File: config.mk
export PLATFORM = asap7
export DESIGN_NAME = rgb2yuv_core
export DESIGN_NICKNAME = d
export VERILOG_FILES = /design/src/rtl/rgb2yuv_core.sv
export SDC_FILE = /design/constraint.sdc
export NUM_CORES = 1
export LEC_CHECK = 0
export ABC_AREA = 1
export BUFFER_PORTS_ARGS = -buffer_cell BUFx2_ASAP7_75t_R
export CAP_MARGIN = 20
export CORE_MARGIN = 2
export CORE_UTILIZATION = 63
export CORNER = BC
export DETAILED_ROUTE_END_ITERATION = 8
export GPL_TIMING_DRIVEN = 1
export MAX_ROUTING_LAYER = M5
export PLACE_DENSITY_LB_ADDON = 0.2
export SYNTH_ARGS = -nofsm -noshare
export SYNTH_HDL_FRONTEND = slang
export SYNTH_SLANG_ARGS = --single-unit
export TNS_END_PERCENT = 5
File: constraint.sdc
# times in ps, capacitances in fF
create_clock -name clk -period 648 [get_ports clk]
set_input_delay 32.4 -clock clk [delete_from_list [all_inputs] [get_ports clk]]
set_output_delay 32.4 -clock clk [all_outputs]
set_load 1 [all_outputs]
File: src/rtl/rgb2yuv_core.sv
// rtl/rgb2yuv_core.sv - buffered RGB to YUV/YCbCr converter with two-stage pipeline
// Input pixels are loaded through WrEn, converted on Start, and read back via RdAddr.
module rgb2yuv_core #(
   parameter int PIX_W = 8,
   parameter int DEPTH = 4,
   localparam int AW = $clog2(DEPTH)
) (
   input  logic                 clk,
   input  logic                 rst,
   input  logic                 Start,
   input  logic [AW:0]          Len,
   input  logic                 Mode,
   input  logic                 WrEn,
   input  logic [AW-1:0]        WrAddr,
   input  logic [3*PIX_W-1:0]   WrData,
   input  logic [AW-1:0]        RdAddr,
   output logic [3*PIX_W-1:0]   RdData,
   output logic                 Busy,
   output logic                 Finish
);

   localparam int LW = AW + 1;
   // Wide enough for both the minimum product width and the full 3-term sum.
   localparam int PW = (2*PIX_W + 2 > PIX_W + 10) ? 2*PIX_W + 2 : PIX_W + 10;

   localparam logic signed [PW-1:0] C_YR = PW'(77);
   localparam logic signed [PW-1:0] C_YG = PW'(150);
   localparam logic signed [PW-1:0] C_YB = PW'(29);
   localparam logic signed [PW-1:0] C_UR = PW'(-43);
   localparam logic signed [PW-1:0] C_UG = PW'(-85);
   localparam logic signed [PW-1:0] C_UB = PW'(128);
   localparam logic signed [PW-1:0] C_VR = PW'(128);
   localparam logic signed [PW-1:0] C_VG = PW'(-107);
   localparam logic signed [PW-1:0] C_VB = PW'(-21);

   localparam logic signed [PW-1:0] ZERO = '0;
   localparam logic signed [PW-1:0] UMAX = PW'((1 << PIX_W) - 1);
   localparam logic signed [PW-1:0] SMAX = PW'((1 << (PIX_W - 1)) - 1);
   localparam logic signed [PW-1:0] SMIN = PW'(-(1 << (PIX_W - 1)));
   localparam logic signed [PW-1:0] HALF = PW'(1 << (PIX_W - 1));

   typedef enum logic [1:0] {S_IDLE, S_CONV, S_DONE} state_t;

   state_t                state_q, state_d;
   logic [LW-1:0]         len_q, len_d, cnt_q, cnt_d, len_eff;
   logic                  mode_q, mode_d;
   logic                  s1_valid_q, s1_valid_d;
   logic [AW-1:0]         s1_idx_q, s1_idx_d;
   logic signed [PW-1:0]  prod_q [9];
   logic signed [PW-1:0]  prod_d [9];
   logic [3*PIX_W-1:0]    in_mem_q  [DEPTH];
   logic [3*PIX_W-1:0]    out_mem_q [DEPTH];

   logic [3*PIX_W-1:0]    pix;
   logic signed [PW-1:0]  r_ext, g_ext, b_ext;
   logic signed [PW-1:0]  y_sum, u_sum, v_sum, y_sh, u_sh, v_sh;
   logic signed [PW-1:0]  lo_c, hi_c, off_c;
   logic [PIX_W-1:0]      y_res, u_res, v_res;

   function automatic logic [PIX_W-1:0] sat(input logic signed [PW-1:0] val,
                                             input logic signed [PW-1:0] lo,
                                             input logic signed [PW-1:0] hi);
      logic signed [PW-1:0] t;
      if (val < lo)      t = lo;
      else if (val > hi) t = hi;
      else               t = val;
      return PIX_W'(t);
   endfunction

   always_comb begin
      state_d = state_q;
      len_d   = len_q;
      cnt_d   = cnt_q;
      mode_d  = mode_q;
      len_eff = (Len > LW'(DEPTH)) ? LW'(DEPTH) : Len;
      case (state_q)
         S_IDLE, S_DONE: begin
            if (Start) begin
               len_d   = len_eff;
               mode_d  = Mode;
               cnt_d   = '0;
               state_d = (len_eff == '0) ? S_DONE : S_CONV;
            end
         end
         S_CONV: begin
            cnt_d = cnt_q + 1'b1;
            // Counter reaches len one cycle after the last read, while that pixel drains.
            if (cnt_q == len_q) state_d = S_DONE;
         end
         default: state_d = S_IDLE;
      endcase
   end

   always_comb begin
      pix        = in_mem_q[cnt_q[AW-1:0]];
      s1_valid_d = (state_q == S_CONV) && (cnt_q < len_q);
      s1_idx_d   = cnt_q[AW-1:0];
      r_ext      = PW'(pix[3*PIX_W-1 -: PIX_W]);
      g_ext      = PW'(pix[2*PIX_W-1 -: PIX_W]);
      b_ext      = PW'(pix[PIX_W-1:0]);
      prod_d[0]  = r_ext * C_YR;
      prod_d[1]  = g_ext * C_YG;
      prod_d[2]  = b_ext * C_YB;
      prod_d[3]  = r_ext * C_UR;
      prod_d[4]  = g_ext * C_UG;
      prod_d[5]  = b_ext * C_UB;
      prod_d[6]  = r_ext * C_VR;
      prod_d[7]  = g_ext * C_VG;
      prod_d[8]  = b_ext * C_VB;
   end

   always_comb begin
      y_sum = prod_q[0] + prod_q[1] + prod_q[2];
      u_sum = prod_q[3] + prod_q[4] + prod_q[5];
      v_sum = prod_q[6] + prod_q[7] + prod_q[8];
      y_sh  = y_sum >>> 8;
      u_sh  = u_sum >>> 8;
      v_sh  = v_sum >>> 8;
      lo_c  = mode_q ? ZERO : SMIN;
      hi_c  = mode_q ? UMAX : SMAX;
      off_c = mode_q ? HALF : ZERO;
      y_res = sat(y_sh, ZERO, UMAX);
      u_res = sat(u_sh + off_c, lo_c, hi_c);
      v_res = sat(v_sh + off_c, lo_c, hi_c);
   end

   always_ff @(posedge clk) begin
      if (rst) begin
         state_q    <= S_IDLE;
         len_q      <= '0;
         cnt_q      <= '0;
         mode_q     <= 1'b0;
         s1_valid_q <= 1'b0;
         s1_idx_q   <= '0;
         for (int i = 0; i < 9; i++) prod_q[i] <= '0;
         for (int i = 0; i < DEPTH; i++) out_mem_q[i] <= '0;
      end else begin
         state_q    <= state_d;
         len_q      <= len_d;
         cnt_q      <= cnt_d;
         mode_q     <= mode_d;
         s1_valid_q <= s1_valid_d;
         s1_idx_q   <= s1_idx_d;
         prod_q     <= prod_d;
         if (s1_valid_q) out_mem_q[s1_idx_q] <= {y_res, u_res, v_res};
      end
   end

   // Input buffer is deliberately not cleared by reset.
   always_ff @(posedge clk) begin
      if (!rst && WrEn && (state_q != S_CONV)) in_mem_q[WrAddr] <= WrData;
   end

   assign RdData = out_mem_q[RdAddr];
   assign Busy   = (state_q == S_CONV);
   assign Finish = (state_q == S_DONE);

endmodule
## Yosys cells after proc, flatten, opt, wreduce, memory -nomap -nowiden

Memories as Yosys holds them, arrays and structs flattened. A register that Yosys moved wholly into a read port is not among the register bits.
Cells that the tools add are included.

| word-level totals | value |
|---|---|
| memories kept | 2 |
| bits in registers | 174 |
| RAM bits | 192 |
| bits of input ports | 36 |
| logic and storage cells | 90 |
| output and inout port bits | 26 |

Memories:

| memory | depth | width | read ports | clocked after Yosys merged registers in | wr ports | line | text |
|---|---|---|---|---|---|---|---|
| in_mem_q | 4 | 24 | 1 | 1 | 1 | 51 | `logic [3*PIX_W-1:0] in_mem_q [DEPTH];` |
| out_mem_q | 4 | 24 | 1 | 0 | 4 | 52 | `logic [3*PIX_W-1:0] out_mem_q [DEPTH];` |

| cells by class | value |
|---|---|
| reduce and logical (&&, ||, !) cells | 12 |
| order comparisons | 8 |
| eq/ne operators | 6 |
| add/subtract/negate cells | 9 |
| multipliers | 7 |
| mux-type cells | 28 |

Operators with widths:

| operator | number |
|---|---|
| 18-bit adder | 6 |
| 8-bit two-way mux | 8 |
| 11-bit by 18-bit < comparator with 1-bit output | 2 |
| 9-bit by 8-bit multiplier with 17-bit output (second input constant) | 2 |
| 8-bit by 7-bit multiplier with 15-bit output (second input constant) | 2 |
| 24-bit two-way mux | 1 |
| 24-bit OR reduction | 1 |
| 10-bit by 9-bit adder with 11-bit output | 2 |
| 11-bit by 9-bit > comparator with 1-bit output | 2 |
| 18-bit two-way mux | 1 |
| 9-bit by 7-bit multiplier with 16-bit output (second input constant) | 1 |
| 9-bit by 6-bit multiplier with 15-bit output (second input constant) | 1 |
| 8-bit by 5-bit multiplier with 13-bit output (second input constant) | 1 |
| 2-bit two-way mux | 6 |
| 10-bit by 9-bit > comparator with 1-bit output (second input constant) | 1 |
| 10-bit by 1-bit < comparator with 1-bit output (second input constant) | 1 |
| 1-bit two-way mux | 8 |
| 3-bit two-way mux | 2 |
| 3-bit one-hot mux with 2 select lines | 1 |
| 2-bit AND reduction | 3 |
| 2-bit by 1-bit != test with 1-bit output (second input constant) | 2 |
| 2-bit one-hot mux with 2 select lines | 1 |
| 3-bit by 1-bit adder with 3-bit output (second input constant) | 1 |
| 3-bit equality test | 1 |
| 11 further kinds | 13 |

## Longest topological paths before layout

Gate-level depths: netlist (run 1).

| depth | value |
|---|---|
| depth after elaboration | 7 |
| gate-level depth with buffers | 25 |
| mapped depth without buffers | 23 |

## Worst setup path after synthesis (run 1)

OpenSTA, ideal clock, no wires.

| timing path | value |
|---|---|
| path kind | reg-to-reg |
| start | register (tool-made name) |
| end | register prod_q[30] in the netlist's numbering |
| clock period less this slack | 522.0 ps |
| stages on the path, launching flop included | 20 |
| arrival time | 506.7 ps |
| path slack | 126.0 ps |
| data required time | 632.7 ps |
| path through | DFFHQNx1 > INVx3 > BUFx6f > BUFx6f > AO21x1 > AO21x1 > NAND2x1 > BUFx2 > FAx1 > XOR2x2 > XOR2x2 > FAx1 > NOR2x1 > INVx1 > OAI21x1 > FAx1 > INVx1 > AOI21x1 > AO21x1 > AND3x1 |

RTL lines:

| what | line | text |
|---|---|---|
| to (signal assigned) | 144 | `prod_q <= prod_d;` |
| to (decl) | 49 | `logic signed [PW-1:0] prod_q [9];` |

==> results of run 1 <==
-- per-layer routing --
metal  wire length [um]  share of wire  GRT usage
M2                 2230           0.38      0.234
M3                 3130           0.53      0.224
M4                  468          0.079     0.0150
M5                  108          0.018     0.0125
M6                    0              0          -
M7                    0              0          -
-- stage by stage --
stage	hold slack [ps]	setup slack (ps)	cells	utilization
CTS	0.454	51.7	2832	0.662
global route	1.44	21.4	2832	0.662
finish	3.21	44.7	2832	0.662
global placement	35.4	66.4	2742	0.639
floorplan	34.5	126	2595	-
detailed placement	35.4	56.5	2743	0.639
-- layout by cell type, fill, tap and decap left out, types with 14 or more instances in the layout --
cell      count
OAI22x1      38
INVx2        16
AND2x2      126
XOR2x2      138
BUFx2       122
NOR2x2       20
FAx1        109
AOI21x1     123
DFFHQNx1    310
INVx1       325
NOR2x1      298
AND3x1       58
OR2x2        62
OA21x2      113
XNOR2x2      35
BUFx16f      14
OAI21x1     172
AO21x1      225
NAND3x1      21
NAND2x1     216
-- flip-flops by register name, indices dropped and copies added, names as in the netlist, named ones only --
name / count
mode_q: 1
len_q: 3
state_q: 2
s1_valid_q: 1
in_mem_q: 96
cnt_q: 3
out_mem_q: 96
s1_idx_q: 2
prod_q: 105
-- critical path: cells and delay by family (launching register included) --
family / cells / cell delay (ps)
compound gates: 4 / 81
fa+ha+maj: 3 / 223
buf+inv: 4 / 106
flops: 1 / 75
simple gates: 4 / 80
-- logic make-up (layout without fill, tap and decap cells) --
family | Yosys count | after routing
AND/OR/NAND/NOR | 837 | 837
flip-flops | 311 | 311
XOR/XNOR | 174 | 174
buffers and inverters | 444 | 515
AO/OA/AOI/OAI | 708 | 708
adder cells (fa/ha/maj) | 121 | 121
-- final cells by class --
type,count,area [sq um],share of cell area
clock buffer,26,6.85,0.0205
clock inverter,4,0.437,0.00131
inverter,351,16.0,0.0477
multi-input combinational,1840,205,0.614
sequential,311,90.7,0.271
tap,166,4.84,0.0145
timing repair buffer,134,10.2,0.0305
-- worst paths after layout --
check | endpoint | from
max reg2reg | prod_q[30] | register
min | prod_q[21] | rst
min reg2reg | out_mem_q[0][15] | out_mem_q[0][15]
max | prod_q[30] | register
==> metrics.csv, run 1 <==
stage,metric,value,unit
detailed_routing,total wire length,5.93,mm
clock_tree,cts repair resizes,0,
synth,Yosys cell types,43,
floorplan,core area,505,sq um
run,Max-Cap Viols,0,
clock_tree,cell chosen for the clock root,BUFx8,
global_routing,largest net degree at the start of global routing,64,
synth,most frequent cells after synthesis,"INVx1 (326), DFFHQNx1 (311), NOR2x1 (298)",
detailed_routing,per-cell routed wire length,2.09,um
finish,Syn-to-layout area delta,4.15,%
timing,endpoints failing setup,0,
synth,synth warn,1,
timing,unrepaired setup endpoints after global routing,false,
setup_path,Worst setup SP type,register,
setup_path,Worst EP arrival,660,ps
setup_path,CP Capture Type,register,
synth,syn_nets,2740,
clock_tree,CTS H-tree depth,1,
placement,Buffers on Ports,61,
synth,Simple-Gate Fraction of Synth Area,0.241,
synth,synth top area cells,"DFFHQNx1 (28%), NOR2x1 (8.1%), FAx1 (6.9%)",
floorplan,std cell rows,83,
synth,#FFs+latches synth,311,
global_routing,total grt overflow,0,
synth,"FFs w/ async S/R, synth",0,
floorplan,IO Count,62,
clock_tree,Setup Buffers After CTS,0,
global_routing,first-pass GRT wire length,9.55,mm
setup_path,critical-path cell list,INVx5 -> OAI21x1 -> NOR2x1 -> NOR2x1 -> INVx2 -> FAx1 -> FAx1 -> OAI21x1 -> INVx2 -> NOR2x1 -> FAx1 -> INVx1 -> AOI21x1 -> AO21x1 -> AND3x1,
synth,adder-cell share of the synthesized area,0.0742,
detailed_routing,antenna-violating nets left,0,
synth,syn avg cell area,0.124,sq um
timing,final worst-path cycle share,0.931,
timing,Setup TNS,0,ps
clock_tree,CTS tree,built,
detailed_routing,via count,20743,
floorplan,Starting Density,0.636,
placement,gpl congestion,0.665,
timing,Slew Limit Fails,0,
hold_path,hold depth,2,
timing,Tmin final,603,ps
synth,sequential area share after synthesis,0.283,
synth,cell accounting for the most synthesized area,DFFHQNx1,
synth,compound-gate portion of the synthesized area,0.238,
detailed_routing,TritonRoute pass-1 iters,4,
synth,"count leader, synth",INVx1,
synth,xor/xnor share of the synthesized area,0.0870,
synth,synthesized cell area,321,sq um
timing,Peak Freq,1660,MHz
finish,final net count,2800,
synth,Cells after Synth,2595,
detailed_routing,DRT iter0 DRCs,419,
synth,area share of the largest cell type after synthesis,0.283,
timing,Max-slew headroom,0.249,
floorplan,die width,26.6,um
clock_tree,Bufs on Longest Clock Path,3,
timing,clk_skew,7.94,ps
clock_tree,Post-CTS Hold Buffers,59,
finish,Fill cells,2570,
setup_path,largest stage delay on the critical path,96,ps
synth,largest family of logic cells by synthesized area,simple AND/OR/NAND/NOR gates,
floorplan,die area,706,sq um
clock_tree,worst skew pair latency,69,ps
setup_path,critical-path maximum fanout,25,
setup_path,"slowest stage cell, crit path",FAx1,
clock_tree,CTS Sinks,311,
setup_path,reg2reg path depth,15,
synth,Main synth FF type,DFFHQNx1,
hold_path,Hold Path Class,in -> reg,
status,status,finished clean,
setup_path,Crit path required time,705,ps
global_routing,vias in the first global route,19209,
setup_path,R2R Setup Slk,45,ps
global_routing,Global Route Usage Sum,0.132,
finish,layout cell share with drive strength beyond 1,0.271,
timing,final hold viol count,0,
detailed_routing,DRC violations left,0,
finish,post-route cell area,334,sq um
placement,Post-Place Cell Area,323,sq um
clock_tree,"CTS clk-pin slew, worst paths",16,ps
setup_path,crit path kind,reg -> reg,
detailed_routing,vias per inst,7.32,
placement,DP HPWL,4.65,mm
clock_tree,CTS buffer count,17,
floorplan,Die Span Y,26.6,um
finish,Antenna Cells,0,
timing,Tightest Pin Transition,240,ps
Power of run 1 is left out: the tool's default activity adds up to more than one toggle a clock period on the data nets, which glitch-free logic cannot reach.
==> run 2, diff against run 1 <==
- CORE_MARGIN: 2 -> 1
==> metrics.csv, run 2 (synthesis results as in run 1) <==
stage,metric,value,unit
clock_tree,CTS H-tree depth,1,
detailed_routing,DRT iter0 DRCs,409,
global_routing,total grt overflow,0,
placement,Placed Instances,2745,
timing,endpoints failing setup,0,
finish,Top Registers,"prod_q: 105 flops, in_mem_q: 96 flops, out_mem_q: 96 flops",
timing,Peak Freq,1730,MHz
placement,Post-Place Cell Area,323,sq um
timing,clk_skew,8.53,ps
global_routing,largest net degree at the start of global routing,65,
finish,"most common cell after layout, fill and taps aside",INVx1,
finish,area of the multi-input gates,205,sq um
detailed_routing,via count,20904,
clock_tree,Bufs on Longest Clock Path,3,
finish,Largest Register,prod_q,
global_routing,vias in the first global route,19931,
finish,post-route cell area,338,sq um
finish,Fill cells,2589,
setup_path,critical-path maximum fanout,40,
finish,Antenna Cells,0,
timing,Slew Limit Fails,0,
finish,final net count,2831,
floorplan,die area,604,sq um
finish,layout cell share with drive strength beyond 1,0.279,
detailed_routing,total wire length,5.98,mm
clock_tree,CTS Sinks,311,
floorplan,core area,505,sq um
timing,final hold viol count,0,
detailed_routing,vias per inst,7.30,
placement,DP HPWL,4.66,mm
timing,worst hold margin,4.49,ps
clock_tree,Setup Buffers After CTS,0,
timing,Tmin final,577,ps
detailed_routing,DRC violations left,0,
finish,max reg flops,105,
placement,gpl congestion,0.663,
hold_path,hold depth,4,
floorplan,Die Span Y,24.6,um
floorplan,IO Count,62,
setup_path,crit path kind,reg -> reg,
clock_tree,"CTS clk-pin slew, worst paths",15,ps
hold_path,Hold Path Class,in -> reg,
floorplan,die width,24.6,um
global_routing,Global Route Usage Sum,0.156,
clock_tree,CTS buffer count,18,
detailed_routing,antenna-violating nets left,0,
floorplan,std cell rows,83,
finish,register area,90.7,sq um
clock_tree,CTS tree,built,
global_routing,first-pass GRT wire length,9.66,mm
timing,unrepaired setup endpoints after global routing,false,
finish,Post-Layout Cell Count,2864,
timing,Setup TNS,0,ps
detailed_routing,per-cell routed wire length,2.09,um
status,status,finished clean,
run,Max-Cap Viols,0,
detailed_routing,TritonRoute pass-1 iters,4,
clock_tree,cell chosen for the clock root,BUFx8,
setup_path,Worst setup SP type,register,
timing,final worst-path cycle share,0.891,
clock_tree,worst skew pair latency,71,ps
timing,Max-slew headroom,0.349,
timing,Tightest Pin Transition,208,ps
setup_path,reg2reg path depth,15,
floorplan,Starting Density,0.636,
setup_path,CP Capture Type,register,
finish,most frequent cells in the layout,"INVx1 (325), DFFHQNx1 (310), NOR2x1 (298)",
setup_path,Worst EP arrival,635,ps
placement,Buffers on Ports,61,
clock_tree,cts repair resizes,0,
setup_path,Crit path required time,706,ps
finish,Syn-to-layout area delta,5.18,%
## run 2: final timing paths
kind / start / end / slack (ps)
setup / recovery: register / prod_q[30] / 71
hold / removal: WrData[7] / in_mem_q[1][7] / 4
setup reg to reg: register / prod_q[30] / 71
hold reg to reg: out_mem_q[0][16] / out_mem_q[0][16] / 36
## run 2: routing by layer
layer / part of all wire / wire [um] / track usage / vias up
M7: 0 / 0 / - / -
M6: 0 / 0 / - / 0
M5: 0.012 / 71 / 0.0102 / 0
M4: 0.074 / 442 / 0.0164 / 76
M3: 0.55 / 3280 / 0.277 / 884
M2: 0.36 / 2180 / 0.268 / 11694
M1: - / - / - / 8250
## run 2: repair_timing
action	in CTS	in global routing
endpoints found under the setup margin	0	0
hold buffers	87	0
hold endpoints to repair	101	0
## run 2: through the flow
stage               utilization  worst slack, ps
finish                    0.669             70.7
global route              0.669             57.6
CTS                       0.669             74.5
detailed placement        0.640             78.5
global placement          0.639             88.4
floorplan                     -              126
## run 2: cell type report
type	instances	area share
flip-flops and latches	311	0.269
repair buffers	164	0.0376
clock buffers	23	0.0197
inverters	351	0.0473
well taps	166	0.0143
clock inverters	9	0.00441
multi-input cells	1840	0.608
## run 2: critical path: stages (launching register included)
cell and delay (ps):
DFFHQNx2 48, INVx3 48, NOR2x1 19, NOR2x1 11
NOR2x1 38, INVx2 34, FAx1 99, FAx1 93
OAI21x1 33, INVx2 17, NOR2x1 14, FAx1 31
INVx1 16, AOI21x1 14, AO21x1 14, AND3x1 17
Power of run 2 is left out for the same reason.
==> run 3, diff against run 2 <==
- BUFFER_PORTS_ARGS: -buffer_cell BUFx2_ASAP7_75t_R -> not set
- CORE_UTILIZATION: 63 -> 64
- DONT_BUFFER_PORTS: not set -> 1
==> metrics.csv, run 3 (synthesis results as in run 1) <==
stage,metric,value,unit
status,status,finished clean,
placement,DP HPWL,4.59,mm
finish,"most common cell after layout, fill and taps aside",INVx1,
global_routing,vias in the first global route,19303,
placement,Buffers on Ports,0,
clock_tree,CTS H-tree depth,1,
floorplan,die width,24.4,um
hold_path,Hold Path Class,in -> reg,
finish,Antenna Cells,0,
timing,Slew Limit Fails,0,
detailed_routing,TritonRoute pass-1 iters,6,
timing,endpoints failing setup,0,
clock_tree,Setup Buffers After CTS,0,
detailed_routing,M4 wire length,444,um
timing,final hold viol count,0,
setup_path,Worst setup SP type,register,
floorplan,core area,495,sq um
placement,Placed Instances,2683,
global_routing,largest net degree at the start of global routing,57,
clock_tree,worst skew pair latency,68,ps
detailed_routing,per-cell routed wire length,2.11,um
setup_path,crit path kind,reg -> reg,
finish,Finished Core Util,0.674,
clock_tree,CTS buffer count,17,
clock_tree,cell chosen for the clock root,BUFx8,
setup_path,CP Capture Type,register,
finish,Top Registers,"prod_q: 105 flops, in_mem_q: 96 flops, out_mem_q: 96 flops",
detailed_routing,DRC violations left,0,
timing,unrepaired setup endpoints after global routing,false,
finish,final net count,2793,
detailed_routing,DRT iter0 DRCs,369,
global_routing,total grt overflow,0,
detailed_routing,WL M2,2.20,mm
finish,Post-Layout Cell Count,2821,
clock_tree,Post-CTS Hold Buffers,110,
timing,Setup TNS,0,ps
placement,gpl congestion,0.689,
detailed_routing,M3 Routed Length,3.21,mm
detailed_routing,vias per inst,7.31,
floorplan,Die Span Y,24.4,um
detailed_routing,via count,20623,
floorplan,std cell rows,82,
finish,max reg flops,105,
timing,Tightest Pin Transition,210,ps
timing,Max-slew headroom,0.344,
floorplan,Starting Density,0.648,
global_routing,Global Route Usage Sum,0.158,
global_routing,first-pass GRT wire length,9.50,mm
setup_path,Crit path required time,705,ps
timing,clk_skew,8.13,ps
setup_path,R2R Setup Slk,53,ps
setup_path,Worst EP arrival,651,ps
finish,Largest Register,prod_q,
timing,final worst-path cycle share,0.918,
run,Max-Cap Viols,0,
floorplan,die area,595,sq um
setup_path,critical-path maximum fanout,56,
finish,most frequent cells in the layout,"INVx1 (326), DFFHQNx1 (310), NOR2x1 (298)",
detailed_routing,total wire length,5.94,mm
clock_tree,CTS Sinks,311,
finish,layout cell share with drive strength beyond 1,0.268,
timing,Tmin final,595,ps
clock_tree,"CTS clk-pin slew, worst paths",16,ps
floorplan,IO Count,62,
clock_tree,CTS tree,built,
finish,Syn-to-layout area delta,3.92,%
timing,Peak Freq,1680,MHz
detailed_routing,antenna-violating nets left,0,
clock_tree,Bufs on Longest Clock Path,3,
## run 3: changes by cell type in the layout (fill, tap and decap cells not counted), sizes merged
cell	change
INV	-5
CKINVDC	-3
BUF	-33
## run 3: path summary, 6_finish.rpt
kind / startpoint / endpoint / cells past startpoint
max: register / prod_q[86] / 20
max reg2reg: register / prod_q[86] / 20
min: WrData[22] / in_mem_q[3][22] / 4
min reg2reg: out_mem_q[0][18] / out_mem_q[0][18] / 1
## run 3: metal layers
| layer | vias to the layer above | GRT usage | share of wire |
|---|---|---|---|
| M1 | 8168 | - | - |
| M2 | 11507 | 0.276 | 0.37 |
| M3 | 875 | 0.277 | 0.54 |
| M4 | 73 | 0.0170 | 0.075 |
| M5 | 0 | 0.0133 | 0.015 |
| M6 | 0 | - | 0 |
| M7 | - | - | 0 |
## run 3: critical path: stages (launching register included)
cell,delay (ps)
DFFHQNx2,48
BUFx6f,26
AO21x1,33
AO21x1,17
NAND2x1,16
BUFx3,26
XOR2x2,38
FAx1,54
FAx1,38
INVx1,15
FAx1,66
NOR2x1,19
INVx1,18
OAI21x1,10
AND5x1,33
NOR2x1,13
NOR2x1,9
INVx1,8
MAJx2,21
AOI21x1,9
OA21x2,19
## run 3: final cells by class
cell class | count | area (sq um)
Inverter | 351 | 15.9
Multi-Input combinational cell | 1840 | 205
Clock inverter | 1 | 0.102
Sequential cell | 311 | 90.7
Timing Repair Buffer | 127 | 9.67
Fill cell | 2582 | 161
Clock buffer | 27 | 7.09
Tap cell | 164 | 4.78
## run 3: stage by stage
stage | hold slack, ps | worst slack, ps | cell area (sq um)
after floorplan | 34.5 | 126 | 321
after global placement | 35.3 | 95.5 | 318
after detailed placement | 35.4 | 88.2 | 318
after CTS | 0.109 | 87.6 | 334
after global routing | 1.36 | 41.0 | 334
final | 3.30 | 53.2 | 334
Power of run 3 is left out for the same reason.
